[src/rtl/serial_pattern_pkg.sv]
// Shared constants and state encoding for the serial pattern transmitter.
package serial_pattern_pkg;

    localparam int   DEFAULT_WIDTH = 8;
    localparam logic IDLE_LEVEL    = 1'b1;

    typedef enum logic [1:0] {
        IDLE  = 2'd0,
        SHIFT = 2'd1,
        GAP   = 2'd2,
        DONE  = 2'd3
    } state_t;

endpackage

[src/rtl/serial_pattern_gen.sv]
// MSB-first serial transmitter of a latched pattern, with programmable repeats
// separated by a one-cycle idle gap. All outputs come straight from flops.
module serial_pattern_gen
    import serial_pattern_pkg::*;
#(
    parameter int WIDTH = DEFAULT_WIDTH,
    parameter int LEN_W = 4,
    parameter int CNT_W = 4
) (
    input  logic             CLK,
    input  logic             Reset,
    input  logic             Start,
    input  logic [WIDTH-1:0] Pattern,
    input  logic [LEN_W-1:0] Length,
    input  logic [CNT_W-1:0] Repeat,
    output logic             Serial_Out,
    output logic             Valid,
    output logic             Busy,
    output logic             Done
);

    state_t           state_q, state_d;
    logic [WIDTH-1:0] pat_q, pat_d;
    logic [LEN_W-1:0] len_q, len_d;
    logic [LEN_W-1:0] idx_q, idx_d;
    logic [CNT_W-1:0] rep_q, rep_d;
    logic             serial_q, serial_d;
    logic             valid_q, valid_d;
    logic             busy_q, busy_d;
    logic             done_q, done_d;
    logic [LEN_W-1:0] len_eff;

    // Index is LEN_W wide but the pattern only has WIDTH bits; select explicitly.
    function automatic logic pick_bit(input logic [WIDTH-1:0] pat,
                                      input logic [LEN_W-1:0] idx);
        logic b;
        b = 1'b0;
        for (int i = 0; i < WIDTH; i++)
            if (idx == LEN_W'(i)) b = pat[i];
        return b;
    endfunction

    assign len_eff = (Length > LEN_W'(WIDTH)) ? LEN_W'(WIDTH) : Length;

    // Outputs are computed for the next state so they register alongside it.
    always_comb begin
        state_d  = state_q;
        pat_d    = pat_q;
        len_d    = len_q;
        idx_d    = idx_q;
        rep_d    = rep_q;
        serial_d = IDLE_LEVEL;
        valid_d  = 1'b0;
        busy_d   = 1'b0;
        done_d   = 1'b0;
        case (state_q)
            IDLE: begin
                if (Start) begin
                    pat_d = Pattern;
                    len_d = len_eff;
                    rep_d = Repeat;
                    if (len_eff == '0) begin
                        idx_d   = '0;
                        state_d = DONE;
                        done_d  = 1'b1;
                    end else begin
                        idx_d    = len_eff - LEN_W'(1);
                        state_d  = SHIFT;
                        serial_d = pick_bit(Pattern, len_eff - LEN_W'(1));
                        valid_d  = 1'b1;
                        busy_d   = 1'b1;
                    end
                end
            end
            SHIFT: begin
                if (idx_q == '0) begin
                    if (rep_q != '0) begin
                        rep_d   = rep_q - CNT_W'(1);
                        state_d = GAP;
                        busy_d  = 1'b1;
                    end else begin
                        state_d = DONE;
                        done_d  = 1'b1;
                    end
                end else begin
                    idx_d    = idx_q - LEN_W'(1);
                    serial_d = pick_bit(pat_q, idx_q - LEN_W'(1));
                    valid_d  = 1'b1;
                    busy_d   = 1'b1;
                end
            end
            GAP: begin
                idx_d    = len_q - LEN_W'(1);
                state_d  = SHIFT;
                serial_d = pick_bit(pat_q, len_q - LEN_W'(1));
                valid_d  = 1'b1;
                busy_d   = 1'b1;
            end
            DONE: begin
                state_d = IDLE;
            end
            default: begin
                state_d = IDLE;
            end
        endcase
    end

    always_ff @(posedge CLK) begin
        if (Reset) begin
            state_q  <= IDLE;
            pat_q    <= '0;
            len_q    <= '0;
            idx_q    <= '0;
            rep_q    <= '0;
            serial_q <= IDLE_LEVEL;
            valid_q  <= 1'b0;
            busy_q   <= 1'b0;
            done_q   <= 1'b0;
        end else begin
            state_q  <= state_d;
            pat_q    <= pat_d;
            len_q    <= len_d;
            idx_q    <= idx_d;
            rep_q    <= rep_d;
            serial_q <= serial_d;
            valid_q  <= valid_d;
            busy_q   <= busy_d;
            done_q   <= done_d;
        end
    end

    assign Serial_Out = serial_q;
    assign Valid      = valid_q;
    assign Busy       = busy_q;
    assign Done       = done_q;

endmodule
[config.mk]
export PLATFORM = asap7
export DESIGN_NAME = serial_pattern_gen
export DESIGN_NICKNAME = d
export VERILOG_FILES = /design/src/rtl/serial_pattern_pkg.sv /design/src/rtl/serial_pattern_gen.sv
export SDC_FILE = /design/constraint.sdc
export NUM_CORES = 1
export LEC_CHECK = 0
export BUFFER_PORTS_ARGS = -buffer_cell BUFx2_ASAP7_75t_R
export CAP_MARGIN = 20
export CORE_MARGIN = 3
export CORE_UTILIZATION = 53
export CORNER = BC
export DETAILED_ROUTE_END_ITERATION = 10
export HOLD_SLACK_MARGIN = 10.0
export PLACE_DENSITY = 0.8
export SLEW_MARGIN = 5
export SYNTH_ARGS = -nofsm -noshare
export SYNTH_HDL_FRONTEND = slang
export SYNTH_SLANG_ARGS = --single-unit
export TNS_END_PERCENT = 20
[constraint.sdc]
# times in ps, capacitances in fF
create_clock -name CLK -period 180 [get_ports CLK]
set_clock_uncertainty 5 [all_clocks]
set_input_delay 36 -clock CLK [delete_from_list [all_inputs] [get_ports CLK]]
set_output_delay 36 -clock CLK [all_outputs]
set_load 2 [all_outputs]
==> summary.md, run 1 <==
| Metric | Value |
|---|---|
| Status | `finished, final reports clean` |
| Yosys reg bits | `26` |
| Detail-routed via count per cell | `6.49` |
| Post-synth top flop | `DFFHQNx1` |
| Syn Nets | `231` |
| First-pass GRT wire length | `784 um` |
| Ys async rst share | `0%` |
| Crit end category | `flip-flop` |
| WP data arrival | `200 ps` |
| Hold Path Depth | `2` |
| Worst-Margin Slew | `47.2 ps` |
| CP startpoint kind | `flip-flop` |
| Crit path kind | `reg -> reg` |
| Hold path start | `Pattern[4]` |
| Pwr/cell area | `38,400 mW/mm^2` |
| Nets | `265` |
| Critical path peak fanout | `3` |
| Starting Density | `56.6%` |
| DIE HEIGHT | `12.9 um` |
| RR Startpoint | `idx_q[3]$_SDFFE_PP0P_` |
| Standard-cell rows | `24` |
| Via count | `1,901` |
| Core box area | `44.1 sq um` |
| Port Buffer Count | `22` |
| Reg2Reg Depth | `6` |
| Worst R2R End | `rep_q[1]$_SDFFE_PP0P_` |
| Drt pass-1 iters | `3` |
| I/O pin count | `23` |
| Layout Utilization | `66.0%` |
| RSZ-0062 raised after global routing | `true` |
| Hold EP | `pat_q[4]$_SDFFE_PP0P_` |
| M3 wire len | `221 um` |
| Sequential area share after synthesis | `30.4%` |
| Syn Inst Count | `212` |
| Yosys Warn Count | `1` |
| Wire per inst | `1.73 um` |
| Post-route DRC | `0` |
| CTS HTree Levels | `1` |
| Pleak | `0.0190 uW` |
| Worst hold-check path type | `in -> reg` |
| Max-cap check violation count | `0` |
| DRT iter0 DRCs | `74` |
| Number of diodes | `0` |
| Final Hold Fails | `0` |
| DP HPWL | `409 um` |
| Layout area overhead | `16.6%` |
| R2R Setup Slk | `3 ps` |
| Syn Std Cell Area | `24.9 sq um` |
| Largest buffer count on any clock path | `2` |
| Yosys cell types | `28` |
| Final WL | `506 um` |
| Setup Viol. Count Final | `0` |
| Worst endpoint required time | `204 ps` |
| M4 WL post-DR | `75 um` |
| DRT M2 WL | `195 um` |
| TritonCTS buffer count | `3` |
| Pin count of the biggest net entering global routing | `20` |
| Routability Congestion | `0.526` |
| Clk sink count | `26` |
| Final Critical Period | `177 ps` |
| Postcts setup bufs | `0` |
| Die ar. | `165 sq um` |
| Worst skew pair latency | `38 ps` |
| Period utilisation layout | `98.2%` |
| Slew Viols, Final | `0` |
| Max Freq | `5660 MHz` |
| Syn_area_per_cell | `0.118 sq um` |
| Vias in the first global route | `1,696` |
| Total GRT Usage | `3.61%` |
| Remaining Overflow, GRT | `0` |
| Layout cell share with drive strength beyond 1 | `47.3%` |
| Final Power | `1120 uW` |
| Commonest non-fill, non-tap cell in the layout | `INVx1` |
| Final antenna-violating net count | `0` |
| Die width | `12.9 um` |
| Commonest non-fill, non-tap cells in the layout | `INVx1 (28), BUFx2 (26), DFFHQNx1 (24)` |
| Root Buffer Master | `BUFx2` |
| VDD IR-drop max | `6.82 mV` |
| Clock transition at the registers of the reported paths | `32 ps` |
| CTS tree | `built` |
| Slew headroom | `85.2%` |
## report_power, final
part	switching [uW]	internal, uW
Sequential	40.2	312
Combinational	300	362
Clock	66.9	36.3
## Yosys cell counts (all sizes together), types with 2 or more instances
| cell type | number | area share, % |
|---|---|---|
| AOI21 | 6 | 2.8 |
| AO32 | 3 | 1.4 |
| NAND2 | 21 | 7.4 |
| OA211 | 23 | 11 |
| AND4 | 3 | 1.3 |
| NOR2 | 9 | 3.2 |
| DFFHQN | 26 | 30 |
| OR4 | 3 | 1.2 |
| BUF | 15 | 5.8 |
| INV | 30 | 5.6 |
| OR3 | 7 | 2.5 |
| OR2 | 8 | 2.8 |
| AND3 | 11 | 3.9 |
| OAI21 | 2 | 0.94 |
| AO21 | 9 | 3.2 |
| AND2 | 8 | 2.8 |
| XNOR2 | 6 | 3.9 |
| OA21 | 16 | 6.5 |
## through the flow
step	instances	instance area (sq um)	setup WS (ps)	hold WS (ps)	setup TNS, ps
after floorplan	212	24.9	-13.9	25.7	-30.4
final	293	29.1	3.28	12.0	0
after global routing	293	29.1	-4.41	10.3	-10.1
after global placement	288	28.6	0.316	44.3	0
after detailed placement	288	28.6	-0.748	44.3	-0.748
after CTS	293	29.0	1.27	11.8	0
## cell families (layout without fill, tap and decap cells)
group	Yosys count	in the layout	synth area share [%]
compound gates	63	63	28.2
xor+xnor	6	6	3.86
buf+inv	45	78	11.4
flops	26	26	30.4
simple gates	72	72	26.1
## area by class of cell
cell class / instances / area [sq um]
fillers: 234 / 15.0
multi-input cells: 141 / 14.6
flip-flops and latches: 26 / 7.61
repair buffers: 44 / 3.75
well taps: 48 / 1.40
inverters: 30 / 1.39
clock buffers: 4 / 0.335
## worst max-delay path, stage by stage, from the launching register on
cell and delay [ps]:
DFFHQNx1 46, AND4x2 32, NOR3x1 12, OR3x1 28
BUFx3 18, AO21x1 17, AOI21x1 8
## what timing repair did
item                                    4_1_cts  5_1_grt
gates resized for setup                       0        3
endpoints found under the setup margin        0        8
hold buffers                                  1        0
hold endpoints to repair                      3        0
## how the worst max path moves through the flow
stage,from,to,slack [ps]
2_1_floorplan,idx_q[0]$_SDFFE_PP0P_,rep_q[2]$_SDFFE_PP0P_,-14
3_3_place_gp,len_q[1]$_SDFFE_PP0P_,Serial_Out$_SDFF_PP1_,0.3
3_5_place_dp,state_q[1]$_SDFFE_PP0P_,rep_q[2]$_SDFFE_PP0P_,-0.7
4_1_cts,state_q[1]$_SDFFE_PP0P_,rep_q[1]$_SDFFE_PP0P_,1
5_1_grt,idx_q[3]$_SDFFE_PP0P_,rep_q[2]$_SDFFE_PP0P_,-4
6_report,idx_q[3]$_SDFFE_PP0P_,rep_q[1]$_SDFFE_PP0P_,3
## sequential cells by signal, indices dropped and copies added, names as in the netlist
| register | flops |
|---|---|
| pat_q | 8 |
| idx_q | 4 |
| len_q | 4 |
| rep_q | 4 |
| state_q | 2 |
| Busy | 1 |
| Done | 1 |
| Serial_Out | 1 |
| Valid | 1 |
## routing by layer
| metal | up-vias | part of all wire, % | global-route usage [%] |
|---|---|---|---|
| M4 | 12 | 15 | 2.60 |
| M2 | 1008 | 39 | 7.85 |
| M1 | 787 | - | - |
| M6 | 0 | 0 | 0 |
| M5 | 0 | 2.6 | 0.904 |
| M7 | - | 0 | 0 |
| M3 | 94 | 44 | 6.33 |
Note: power is estimated with default switching activity, not from simulation.
==> inputs of run 2 (changes only) <==
Settings changed: ABC_AREA set to 1, PLACE_DENSITY 0.8 to 0.79, SLEW_MARGIN 5 to 10.
==> summary.md, run 2 <==
| Metric | Value |
|---|---|
| Switching share of total power | `47.4% (+11 points)` |
| DP HPWL | `481 um (+18%)` |
| Largest family of logic cells by synthesized area | `compound AO/OA/AOI/OAI gates` |
| Nets | `307 (+16%)` |
| Net Switching | `786 uW (+93%)` |
| Syn_area_per_cell | `0.116 sq um (-1.0%)` |
| Worst hold-check path type | `in -> reg` |
| Detail-routed via count per cell | `6.27 (-3.4%)` |
| Layout cell share with drive strength beyond 1 | `37.3% (-10 points)` |
| Pwr/cell area | `50,000 mW/mm^2 (+30%)` |
| Internal power | `873 uW (+23%)` |
| Ys async rst share | `0% (unchanged)` |
| Yosys top cell by area | `DFFHQNx1` |
| Core box area | `51.2 sq um (+16%)` |
| Sequential Power Share | `26.6% (-4.9 points)` |
| Max reg flops | `8 (unchanged)` |
| Syn Nets | `265 (+15%)` |
| Area share of and/or/nand/nor cells after synthesis | `24.3% (-1.9 points)` |
| Syn Inst Count | `246 (+16%)` |
| Final Critical Period | `174 ps (-3.01 ps)` |
| Most frequent cell after synthesis | `INVx1` |
| Adder-Cell Fraction of Synth Area | `0% (unchanged)` |
| Final antenna-violating net count | `0 (unchanged)` |
| Post-route DRC | `0 (unchanged)` |
| CTS HTree Levels | `1 (unchanged)` |
| Setup ws final | `6.29 ps (+3.01 ps)` |
| Largest buffer count on any clock path | `2 (unchanged)` |
| Die width | `13.4 um (+3.8%)` |
| CTS tree | `built` |
| Remaining Overflow, GRT | `0 (unchanged)` |
| Worst skew pair latency | `38 ps (about the same)` |
| Final WL | `571 um (+13%)` |
| Final Power | `1660 uW (+48%)` |
| Xor-xnor portion of the synthesized cell area | `3.36% (-0.50 points)` |
| Starting Density | `56.0% (-0.60 points)` |
| Clk sink count | `26 (unchanged)` |
| Gate power share | `66.9% (+7.7 points)` |
| Final cell count without fillers | `339 (+16%)` |
| Hold path start | `Length[0]` |
| Post-place setup slack | `-2.75 ps (-2.00 ps)` |
| Pin count of the biggest net entering global routing | `18 (-10%)` |
| Yosys reg bits | `26 (unchanged)` |
| RSZ-0062 raised after global routing | `false` |
| Root Buffer Master | `BUFx2` |
| Vias in the first global route | `1,989 (+17%)` |
| Slew headroom | `83.0% (-2.2 points)` |
| First-pass GRT wire length | `929 um (+18%)` |
| Slew Viols, Final | `0 (unchanged)` |
| VDD IR-drop max | `10.3 mV (+51%)` |
| TritonCTS buffer count | `3 (unchanged)` |
| WP data arrival | `200 ps (about the same)` |
| Crit path from | `state_q[0]$_SDFFE_PP0P_` |
| Status | `finished, final reports clean` |
| RR Startpoint | `state_q[0]$_SDFFE_PP0P_` |
| Final Hold Fails | `0 (unchanged)` |
| DRT M2 WL | `222 um (+14%)` |
| Yosys Warn Count | `1 (unchanged)` |
| Total GRT Usage | `3.97% (+0.36 points)` |
| Commonest cells post-synth | `INVx1 (36), NOR2x1 (28), OAI21x1 (27), DFFHQNx1 (26), AOI21x1 (24)` |
| DIE HEIGHT | `13.4 um (+3.8%)` |
| Yosys cell types | `27 (-3.6%)` |
| Drt pass-1 iters | `4 (+1)` |
| Die ar. | `178 sq um (+7.8%)` |
| Sequential area share after synthesis | `26.5% (-3.9 points)` |
| Top cell type's share of synthesized area | `26.5% (-3.9 points)` |
| I/O pin count | `23 (unchanged)` |
| Layout area overhead | `15.7%` |
| M4 WL post-DR | `58 um (-23%)` |
| DRT iter0 DRCs | `41 (-45%)` |
| Via count | `2,125 (+12%)` |
| Post-synth top flop | `DFFHQNx1` |
| Crit end category | `flip-flop` |
| Max Freq | `5760 MHz (+1.7%)` |
| Pleak | `0.0197 uW (+3.5%)` |
| Commonest non-fill, non-tap cell in the layout | `INVx1` |
| Commonest non-fill, non-tap cells in the layout | `INVx1 (36), BUFx2 (33), NOR2x1 (28)` |
| Standard-cell rows | `26 (+8.3%)` |
| Postcts setup bufs | `0 (unchanged)` |
| Clock network power share | `6.5% (-2.7 points)` |
| Port Buffer Count | `22 (unchanged)` |
| Clock transition at the registers of the reported paths | `34 ps (+2 ps)` |
| Max-cap check violation count | `0 (unchanged)` |
| Setup Viol. Count Final | `0 (unchanged)` |
| Biggest register | `pat_q` |
| Worst-Margin Slew | `54.3 ps (+7.08 ps)` |
| Wire per inst | `1.68 um (-2.5%)` |
| Compound-Gate Fraction of Synth Area | `34.6% (+6.4 points)` |
| Synth top area cells | `DFFHQNx1 (26%), OAI21x1 (11%), AOI21x1 (9.8%)` |
| Routability Congestion | `0.538 (+2.2%)` |
| Period utilisation layout | `96.5% (-1.7 points)` |
| Crit path kind | `reg -> reg` |
| Placed insts | `327 (+14%)` |
| Syn Std Cell Area | `28.7 sq um (+15%)` |
| CP startpoint kind | `flip-flop` |
| Critical path peak fanout | `8 (+5)` |
| Number of diodes | `0 (unchanged)` |
| M3 wire len | `259 um (+17%)` |
| Worst endpoint required time | `206 ps (+2 ps)` |
-- run 2: changes by cell type in the layout (fill, tap and decap cells not counted), moves of 6 or more --
cell,delta
AND3x1,-7
AOI21x1,+18
BUFx2,+7
INVx1,+8
NOR2x1,+19
OA211x2,-21
OA21x2,+6
OAI21x1,+25
OR2x2,-6
OR3x1,-7
-- run 2: stage by stage --
step / setup TNS (ps) / instance area, sq um / util [%] / hold WS [ps]
final: 0 / 33.1 / 64.8 / 11.2
after global routing: 0 / 33.1 / 64.8 / 10.4
after CTS: 0 / 33.1 / 64.7 / 10.6
after detailed placement: -4.53 / 32.2 / 62.9 / 44.1
after global placement: -0.340 / 32.2 / 62.9 / 43.5
after floorplan: -26.7 / 28.7 / - / 36.6
-- run 2: routing by layer --
layer  global-route usage (%)  vias to the layer above  part of all wire [%]
M6                          0                        0                     0
M5                       1.60                        0                   5.4
M7                          0                        -                     0
M3                       7.36                       87                    45
M4                       1.46                       23                    10
M1                          -                      871                     -
M2                       8.84                     1144                    39
-- run 2: cells by family after synthesis --
logic type / after synthesis
compound gates: 89
xor+xnor: 6
simple gates: 72
buf+inv: 53
flops: 26
-- run 2: critical path: stages (launching register included) --
cell,delay (ps)
DFFHQNx2,62
NOR2x2,24
INVx2,15
OAI21x1,18
BUFx3,22
OAI21x1,9
AOI21x1,9
-- run 2: final timing paths --
path | endpoint | slack (ps) | depth (start not counted)
worst max-delay path | rep_q[3]$_SDFFE_PP0P_ | 6 | 6
worst min-delay path | idx_q[0]$_SDFFE_PP0P_ | 11 | 3
worst max register to register | rep_q[3]$_SDFFE_PP0P_ | 6 | 6
worst min register to register | rep_q[2]$_SDFFE_PP0P_ | 46 | 3
-- run 2: area by class of cell --
type                            count  area, sq um
Multi-Input combinational cell    167         17.8
Tap cell                           52         1.52
Inverter                           41         1.92
Sequential cell                    26         7.61
Fill cell                         325         18.0
Timing Repair Buffer               49         3.91
Clock buffer                        4        0.335
-- run 2: power groups by stage --
stage          clock (uW)  combinational [uW]  sequential (uW)
6_report              107                1110              441
5_1_grt               114                1160              446
4_1_cts               108                1110              441
3_5_place_dp            0                1110              449
3_3_place_gp            0                1100              448
2_1_floorplan           0                 960              447
-- run 2: repair_timing --
item	4_1_cts	5_1_grt
hold endpoints to repair	11	0
hold buffers	8	0
cloned	0	0
gates resized for setup	1	1
endpoints found under the setup margin	2	3
